==> src/rtl/uart_tx_arbiter.sv <==
// uart_tx_arbiter: packet-locked round-robin arbiter feeding a UART TX AXI-Stream port; optional stall timeout via UART_TX_ARB_TIMEOUT_EN
module uart_tx_arbiter #(
  parameter int num_req_p = 2,
  parameter int data_width_p = 8,
  parameter int timeout_p = 1024
) (
  input  logic                              clk_i,
  input  logic                              reset_ni,
  input  logic [num_req_p*data_width_p-1:0] s_axis_tdata_i,
  input  logic [num_req_p-1:0]              s_axis_tvalid_i,
  input  logic [num_req_p-1:0]              s_axis_tlast_i,
  output logic [num_req_p-1:0]              s_axis_tready_o,
  output logic [data_width_p-1:0]           m_axis_tdata_o,
  output logic                              m_axis_tvalid_o,
  output logic                              m_axis_tlast_o,
  input  logic                              m_axis_tready_i,
  output logic [num_req_p-1:0]              grant_o,
  output logic                              timeout_o
);
  localparam int iw = $clog2(num_req_p);
  typedef enum logic {IDLE, GRANT} state_t;
  state_t state;
  logic [iw-1:0] last_r, pick, cand;
  logic found, out_ready, accept, sel_last, stall_hit;
  logic [data_width_p-1:0] sel_data;
  assign out_ready = !m_axis_tvalid_o || m_axis_tready_i;
  assign s_axis_tready_o = grant_o & {num_req_p{out_ready}};
  assign accept = |(s_axis_tvalid_i & s_axis_tready_o);
  // select the beat offered by the granted requester
  always_comb begin
    sel_data = '0;
    sel_last = 1'b0;
    for (int k = 0; k < num_req_p; k++)
      if (grant_o[k]) begin
        sel_data = s_axis_tdata_i[k*data_width_p +: data_width_p];
        sel_last = s_axis_tlast_i[k];
      end
  end
  // first valid requester scanning upward from the one after last_r
  always_comb begin
    pick = last_r;
    found = 1'b0;
    cand = '0;
    for (int i = 1; i <= num_req_p; i++) begin
      cand = iw'((int'(last_r) + i) % num_req_p);
      if (!found && s_axis_tvalid_i[cand]) begin
        pick = cand;
        found = 1'b1;
      end
    end
  end
`ifdef UART_TX_ARB_TIMEOUT_EN
  logic [15:0] stall_cnt;
  logic granted_valid;
  assign granted_valid = |(s_axis_tvalid_i & grant_o);
  assign stall_hit = state == GRANT && !granted_valid && stall_cnt == 16'(timeout_p - 1);
  // count cycles the granted requester leaves its valid low; downstream backpressure never counts
  always_ff @(posedge clk_i or negedge reset_ni)
    if (!reset_ni) begin
      stall_cnt <= '0;
      timeout_o <= 1'b0;
    end else begin
      timeout_o <= stall_hit;
      stall_cnt <= (state != GRANT || accept) ? '0 : (!granted_valid ? stall_cnt + 16'd1 : stall_cnt);
    end
`else
  assign stall_hit = 1'b0;
  assign timeout_o = 1'b0;
`endif
  // arbitration FSM plus the single-entry output register
  always_ff @(posedge clk_i or negedge reset_ni)
    if (!reset_ni) begin
      state <= IDLE;
      last_r <= iw'(num_req_p - 1);
      grant_o <= '0;
      m_axis_tvalid_o <= 1'b0;
      m_axis_tdata_o <= '0;
      m_axis_tlast_o <= 1'b0;
    end else begin
      if (accept) begin
        m_axis_tvalid_o <= 1'b1;
        m_axis_tdata_o <= sel_data;
        m_axis_tlast_o <= sel_last;
      end else if (m_axis_tready_i) m_axis_tvalid_o <= 1'b0;
      if (state == IDLE && |s_axis_tvalid_i) begin
        state <= GRANT;
        last_r <= pick;
        grant_o <= {{(num_req_p-1){1'b0}}, 1'b1} << pick;
      end else if (state == GRANT && ((accept && sel_last) || stall_hit)) begin
        state <= IDLE;
        grant_o <= '0;
      end
    end
endmodule

==> config.mk <==
export PLATFORM = asap7
export DESIGN_NAME = uart_tx_arbiter
export DESIGN_NICKNAME = d
export VERILOG_FILES = /design/src/rtl/uart_tx_arbiter.sv
export SDC_FILE = /design/constraint.sdc
export NUM_CORES = 1
export LEC_CHECK = 0
export ABC_AREA = 1
export BUFFER_PORTS_ARGS = -buffer_cell BUFx2_ASAP7_75t_R
export CORE_MARGIN = 1.2
export CORE_UTILIZATION = 50
export CORNER = BC
export CTS_BUF_LIST = BUFx4_ASAP7_75t_R
export CTS_CLUSTER_DIAMETER = 40
export CTS_CLUSTER_SIZE = 20
export DETAILED_ROUTE_END_ITERATION = 16
export PLACE_DENSITY = 0.82
export SLEW_MARGIN = 15
export SYNTH_ARGS = -nofsm -noshare
export SYNTH_HDL_FRONTEND = slang
export SYNTH_SLANG_ARGS = --single-unit
export TNS_END_PERCENT = 50
==> constraint.sdc <==
# times in ps, capacitances in fF
create_clock -name clk_i -period 190 [get_ports clk_i]
set_clock_uncertainty 5 [all_clocks]
set_input_delay 9.5 -clock clk_i [delete_from_list [all_inputs] [get_ports clk_i]]
set_output_delay 9.5 -clock clk_i [all_outputs]
set_load 5 [all_outputs]
=== Yosys cells after proc, flatten, opt, wreduce, memory -nomap -nowiden ===
Cells that the tools add are included.
W data, S select, Z words.

* Add/sub/neg operators: 2
* Multiply operators: 0
* Divide/modulo/power cells: 0
* Order comparisons: 2
* Equal/unequal tests: 0
* Shift operators: 1
* Multiplexer cells: 17
* Bitwise logic cells: 3
* Reductions and logical operators: 11

{| class="wikitable"
|+ Operators by type and width
! operator !! count
|-
| $mux W8 || 2
|-
| $mux W1 || 13
|-
| $and A2 B2 Y2 || 2
|-
| $logic_and A1 B1 Y1 || 4
|-
| $lt A1 B2 Y1 const B || 2
|-
| $mux W2 || 2
|-
| $reduce_bool A2 Y1 || 2
|-
| $reduce_or A2 Y1 || 2
|-
| $add A1 B1 Y1 const B || 2
|-
| $logic_not A1 Y1 || 2
|-
| $shl A1 B1 Y2 const A || 1
|-
| $logic_or A1 B1 Y1 || 1
|-
| $not A1 Y1 || 1
|}

* Flip-flop bits (word level): 14
* Latch bits: 0
* Memory bits (writable): 0
* ROM bits: 0
* Input bits: 23
* Memories: 0

=== Logic depth before layout (Yosys ltp) ===
Gate-level depths: netlist (run 1).

* Depth in word-level cells: 9
* Gate-level depth with buffers: 7
* Gate-level depth less buffers: 6

=== Worst setup path before layout (run 1) ===
No wires, ideal clock.

* Path kind: register to register
* Start: register grant_o[0]
* End: register m_axis_tlast_o
* Library setup time: 14.6 ps
* Arrival: 138.1 ps
* Required time: 170.4 ps
* Slack: 32.3 ps
* Cell stages (with the launch flop): 8
* Clock period less this slack: 157.7 ps
* Path through: DFFASRHQNx1 INVx4 OAI21x1 NOR2x2 NOR2x2 BUFx12f NAND2x1 OA21x2

* Word-level cells in the longest chain between the ends: 3

{| class="wikitable"
|+ RTL lines
! element !! line !! text
|-
| from (decl) || 17 || <nowiki>output logic [num_req_p-1:0] grant_o,</nowiki>
|-
| from (signal assigned) || 88 || <nowiki>grant_o <= {{(num_req_p-1){1'b0}}, 1'b1} << pick;</nowiki>
|-
| $and A2 B2 Y2 || 27 || <nowiki>assign s_axis_tready_o = grant_o & {num_req_p{out_ready}};</nowiki>
|-
| $and A2 B2 Y2 || 28 || <nowiki>assign accept = |(s_axis_tvalid_i & s_axis_tready_o);</nowiki>
|-
| $reduce_or A2 Y1 || 28 ||
|-
| to (signal assigned) || 83 || <nowiki>m_axis_tlast_o <= sel_last;</nowiki>
|-
| to (decl) || 15 || <nowiki>output logic m_axis_tlast_o,</nowiki>
|}

Several ways; a longest one is shown, not always the timed one.
A chain may end at the register's enable or synchronous reset.

=== Worst setup path after layout (run 1) ===
* Start: register m_axis_tvalid_o
* End: register grant_o[0]

* Word-level cells in the longest chain between the ends: 8

{| class="wikitable"
|+ RTL lines
! element !! line !! text
|-
| from (decl) || 14 || <nowiki>output logic m_axis_tvalid_o,</nowiki>
|-
| from (signal assigned) || 76 || <nowiki>m_axis_tvalid_o <= 1'b0;</nowiki>
|-
| from (signal assigned) || 81 || <nowiki>m_axis_tvalid_o <= 1'b1;</nowiki>
|-
| from (signal assigned) || 84 || <nowiki>end else if (m_axis_tready_i) m_axis_tvalid_o <= 1'b0;</nowiki>
|-
| $logic_not A1 Y1 || 26 || <nowiki>assign out_ready = !m_axis_tvalid_o || m_axis_tready_i;</nowiki>
|-
| $logic_or A1 B1 Y1 || 26 ||
|-
| $and A2 B2 Y2 || 27 ||
|-
| $and A2 B2 Y2 || 28 ||
|-
| $reduce_or A2 Y1 || 28 ||
|-
| $logic_and A1 B1 Y1 (2 in a row) || 89 || <nowiki>end else if (state == GRANT && ((accept && sel_last) || stall_hit)) begin</nowiki>
|-
| $reduce_bool A2 Y1 (no source line) || -- ||
|}

No other way between the ends.

==> run metrics, run 1 <==
GRT M3 Usage ~15%; Setup Crit Path Kind register to register; First-pass DRT Iterations 2; DP HPWL a little under 200 um; Critical Path AT 201 ps; vias in the first global route around 1,100; FF+latch count, synth 14; max cap viols 0; fmax between 5 and 6 GHz; xor and xnor area share after synthesis 0%; clock-pin slew on the worst setup and hold paths between 10 and 15 ps; top-area cell type share of the netlist area between 40 and 50%; drt total wl ~270 um; GRT Overall Usage between 6 and 7%; Clock Latency Late Sink around 37 ps; Mean Syn Cell Area roughly 0.13 um^2; Post-Synthesis Cells 88; Rel. slew slack 78.02%; total power roughly 0.00084 W; Synth cell types 17; total leakage power around 8.0 nW; Slew Limit Fails 0; htree depth 1; top area cells in the synthesized netlist DFFASRHQNx1, NAND2x1, AO22x1; Core ar. between 20 and 25 um^2; Final setup viols 0; Post-synth top cells INVx1, DFFASRHQNx1, NAND2x1; setup_tns 0 ps; fin crit share around 95%; wire length per cell 1.357 um; total number of vias 1,056; Clock Sinks 14; Vias/cell about 5.3; share of post-route cells with drive strength above 1 49.70%; CTS buffer count 3; Compound-Gate Fraction of Synth Area a little over a quarter; Synth area leader DFFASRHQNx1; Final Util between 80% and 90%; most common cell in the netlist INVx1; post-route antenna net violation count 0; clock root buffer BUFx4; first-pass GRT wire length 450 um; pin count of the biggest net entering global routing 22; hold_ws ~2.6 ps; Adder-Cell Fraction of Synth Area 0%; worst-margin pin slew 70.35 ps; Seq/Total Area, Yosys ~45%; Most used DFF post-synth DFFASRHQNx1; grt M2 use 12.46%; multi-input logic area 4.870 um^2; Port Buffer Count 36; Critical Path Fanout Max 21; Final GP Congestion 0.4660; status completed; Worst setup SP type register; post_cts resized 0; data required time of the critical path between 200 and 250 ps; Yosys warnings 1; Die Height around 7.3 um; Pwr Density around 47,000 mW/mm^2; Cell Area, Synth roughly 12 um^2; largest family of logic cells by synthesized area compound AO/OA/AOI/OAI gates; ys async rst share 100.0%; RSZ-0062 raised after global routing no; global routing's busiest layer M3; Max rail drop VDD between 15 and 20 mV; Starting DRT DRC Count 31; Simple-Gate Fraction of Synth Area ~14%; Sequential Area between 5 and 6 um^2; IO Pins 38; HP Class primary input to register; M4 Track Usage GR about 2.4%; synthesis-to-finish area growth 51.48%; Max Root-Sink Buffers 2; Fin. Hold Viols 0; Initial Util between 50 and 60%; DRC 0; number of diodes 0; crit end category register; CTS tree done; Nets 189; Cell Rows 17; FILL cells about 100; Die ar. between 50 and 60 um^2; grt total ovfl 0; fin crit period about 180 ps; die width around 7.3 um
-- cell usage in the layout, fill, tap and decap left out, drive strengths merged --
master / netlist / routed
TIEHI: 1 / 14
AO21: 2 / 2
AOI21: 2 / 2
AO22: 8 / 8
TIELO: 1 / 1
NOR2: 4 / 4
NAND2: 14 / 14
OA21: 10 / 10
OAI21: 6 / 6
DFFASRHQN: 14 / 14
INV: 22 / 23
BUF: 4 / 67
-- report_power, final --
group / switching, W / internal [W] / leakage (nW)
Clock: 0.0000388 / 0.0000395 / 0.261
Combinational: 0.000290 / 0.000227 / 6.07
Sequential: 0.0000469 / 0.000201 / 1.67
-- critical path, stage by stage, from the launching register on --
cell	delay [ps]
DFFASRHQNx1	53
OAI21x1	23
NOR2x2	12
NOR2x2	32
OAI21x1	14
AOI21x1	10
BUFx2	14
-- registers in the layout, indices dropped and copies added (netlist names) --
signal           flops
last_r               1
m_axis_tdata_o       8
m_axis_tlast_o       1
m_axis_tvalid_o      1
state                1
grant_o              2
-- final cells by class --
cell class | count | area share, %
clock inverter | 1 | 0.3260
tie | 15 | 3.667
sequential | 14 | 29.67
tap | 34 | 5.542
multi-input combinational | 46 | 27.22
clock buffer | 3 | 1.711
timing repair buffer | 64 | 26.16
inverter | 22 | 5.705
-- per-stage QoR --
step / cell area, um^2 / instances / setup slack, ps
after floorplan: 12.38 / 101 / 32.29
after global placement: 15.56 / 168 / 23.50
after detailed placement: 15.56 / 168 / 18.75
after CTS: 17.89 / 199 / 14.37
after global routing: 17.89 / 199 / 5.481
final: 17.89 / 199 / 10.15
-- worst paths after layout --
path                                    startpoint                 to  slack, ps  cells past startpoint
worst min-delay path            s_axis_tvalid_i[1]              state          3                      4
min in group asynchronous                 reset_ni  m_axis_tdata_o[3]          4                      4
worst max register to register     m_axis_tvalid_o         grant_o[0]         10                      6
worst min register to register               state              state         39                      1
max in group asynchronous                 reset_ni             last_r        147                      4
worst max-delay path               m_axis_tvalid_o         grant_o[0]         10                      6
-- per-layer routing --
| metal | routed length (um) | vias to the layer above |
|---|---|---|
| M1 | - | 410 |
| M2 | 76 | 534 |
| M3 | 142 | 80 |
| M4 | 25 | 32 |
| M5 | 25 | 0 |
| M6 | 0 | 0 |
| M7 | 0 | - |
-- cells by family after synthesis --
family | Yosys count
other cells | 2
compound gates | 28
simple gates | 18
buf+inv | 26
flops | 14
-- repair_timing --
action                                 4_1_cts  5_1_grt
hold buffers                                27        0
endpoints found under the hold margin       27        0
setup buffers                                0        0
Power figures use the tool's default switching activity.
==> run 2: changes to the inputs <==
Settings changed: CELL_PAD_IN_SITES_DETAIL_PLACEMENT from default to 1, CELL_PAD_IN_SITES_GLOBAL_PLACEMENT from default to 2, CORE_UTILIZATION 50 to 30, PLACE_DENSITY 0.82 to default, PLACE_DENSITY_LB_ADDON from default to 0.1.
==> run 2 against run 1 <==
  * Via count shrank 3.6%
  * Non-clock buffer count unchanged
  * Largest cell class unchanged
  * Sequential power barely moved
  * Global-route usage is 1.9 points lower
  * Hold slack better by 1.4 ps
  * Utilization down 32 points
  * Critical path depth is the same
  * Wire length increased by 4.8%
  * Die area grew 43%
==> run metrics, run 2 (same netlist as run 1, synthesis figures left out) <==
pin count of the biggest net entering global routing 22; number of diodes 0; Hold Startpoint s_axis_tvalid_i[1]; fmax 5.564 GHz; M4 routed WL about 22 um; Clock Latency Late Sink 37 ps; grt M2 use 8.977%; worst-margin pin slew ~70 ps; HP Class primary input to register; RSZ-0062 raised after global routing no; Reg2Reg Launch Point m_axis_tvalid_o; Critical Path Fanout Max 21; total number of vias around 1,000; switch share about 44%; Final setup viols 0; M3 wire len 126 um; Crit path top cell by count OAI21x1; post_cts resized 0; most frequent cells in the layout BUFx2, INVx1, NAND2x1, DFFASRHQNx1, TIEHIx1; max FFs per register 8; Pwr Density between 40,000 and 50,000 mW/mm^2; Nets roughly 190; data required time of the critical path 211 ps; internal cell power 0.0004675 W; max cap viols 0; crit end category register; DRC 0; Max rail drop VDD between 8 and 9 mV; share of post-route cells with drive strength above 1 roughly half; wire length per cell ~1.4 um; combinational share of power between 60 and 70%; Starting DRT DRC Count 7; crit-path cells OAI21x1 -> NOR2x1 -> NOR2x2 -> OAI21x1 -> AOI21x1 -> BUFx2; htree depth 1; hold_ws between 4 and 5 ps; grt total ovfl 0; commonest non-fill, non-tap cell in the layout BUFx2; M4 Track Usage GR around 2.3%; GRT M3 Usage a little under a tenth; Die ar. around 75 um^2; synthesis-to-finish area growth 53.95%; CTS buffer count 3; wl on M2 103 um; CTS tree done; FILL cells between 200 and 300; DP Worst Slack roughly 15 ps; Top Registers m_axis_tdata_o: 8 flops, grant_o: 2 flops; Setup Crit Path Kind register to register; Slew Limit Fails 0; Setup WS post-layout 10.27 ps; Clock Sinks 14; Worst Setup SP m_axis_tvalid_o; Finished Layout Cells 209; Vias/cell around 4.9; Flop pwr share approximately 30%; CP peak stage delay between 50 and 60 ps; IO Pins 38; drt total wl ~280 um; Fin. Hold Viols 0; die width approximately 8.7 um; First-pass DRT Iterations 2; first-pass GRT wire length about 470 um; Cells after DPL 178; Final GP Congestion 0.4748; Rel. slew slack approximately 78%; Initial Util 32.02%; DP HPWL 212 um; fin crit share 94.59%; Top reg by flops m_axis_tdata_o; Die Height a little under 9 um; Port Buffer Count 36; fin crit period between 150 and 200 ps; clock-pin slew on the worst setup and hold paths 15 ps; Critical Path AT 201 ps; post-route antenna net violation count 0; global routing's busiest layer M3; Cell Rows 22; Clock power frac a little under a tenth; Core ar. around 37 um^2; total leakage power around 8.0 nW; clock root buffer BUFx4; Worst setup SP type register; GRT Overall Usage under 10%; Max Root-Sink Buffers 2; vias in the first global route between 1,000 and 1,500; setup_tns 0 ps; Crit-path slowest cell DFFASRHQNx1; post-CTS setup buffers 0; status completed; Psw approximately 0.00037 W
-- run 2: cell counts in the layout (fill, tap and decap cells not counted) --
Identical to the previous run, type by type.
-- run 2: layout make-up --
cell class | instances | area [um^2] | share of cell area [%]
clock buffer | 3 | 0.3062 | 1.684
sequential | 14 | 5.307 | 29.19
tie | 15 | 0.6561 | 3.609
clock inverter | 1 | 0.05832 | 0.3208
multi-input combinational | 46 | 4.870 | 26.78
timing repair buffer | 64 | 4.680 | 25.74
tap | 44 | 1.283 | 7.057
inverter | 22 | 1.021 | 5.613
-- run 2: metal layers --
metal  up-vias  part of all wire (%)
M6           0                     0
M5           0                    10
M3          49                    45
M2         534                    36
M7           -                     0
M4          25                   7.8
M1         410                     -
-- run 2: what timing repair did --
item | CTS | global route
setup endpoints to repair | 0 | 0
hold buffers | 27 | 0
endpoints found under the hold margin | 27 | 0
-- run 2: worst paths after layout --
kind / end / slack, ps / cells past startpoint
setup / recovery: grant_o[0] / 10 / 6
hold / removal: state / 4 / 4
setup reg to reg: grant_o[0] / 10 / 6
hold reg to reg: state / 39 / 1
max in group asynchronous: last_r / 149 / 4
min in group asynchronous: state / 5 / 4
-- run 2: power groups by stage --
stage	Clock [W]	Sequential, W	Combinational, W
floorplan	0	0.000246	0.000386
global placement	0	0.000251	0.000463
detailed placement	0	0.000251	0.000468
CTS	0.0000804	0.000248	0.000518
global route	0.0000842	0.000252	0.000541
finish	0.0000792	0.000247	0.000511
-- run 2: metrics by stage --
stage	utilization, %	total power, W	cell area, um^2
2_1_floorplan	-	0.0006317	12.38
3_3_place_gp	42.96	0.0007141	15.85
3_5_place_dp	42.96	0.0007190	15.85
4_1_cts	49.29	0.0008463	18.18
5_1_grt	49.29	0.0008773	18.18
6_report	49.29	0.0008374	18.18
-- run 2: worst max-delay path: cells and delay by family, from the launching register on --
family | cells | cell delay, ps
and+or+nand+nor | 2 | 47
DFF | 1 | 54
buffers and inverters | 1 | 14
AOI/OAI and AO/OA | 3 | 42
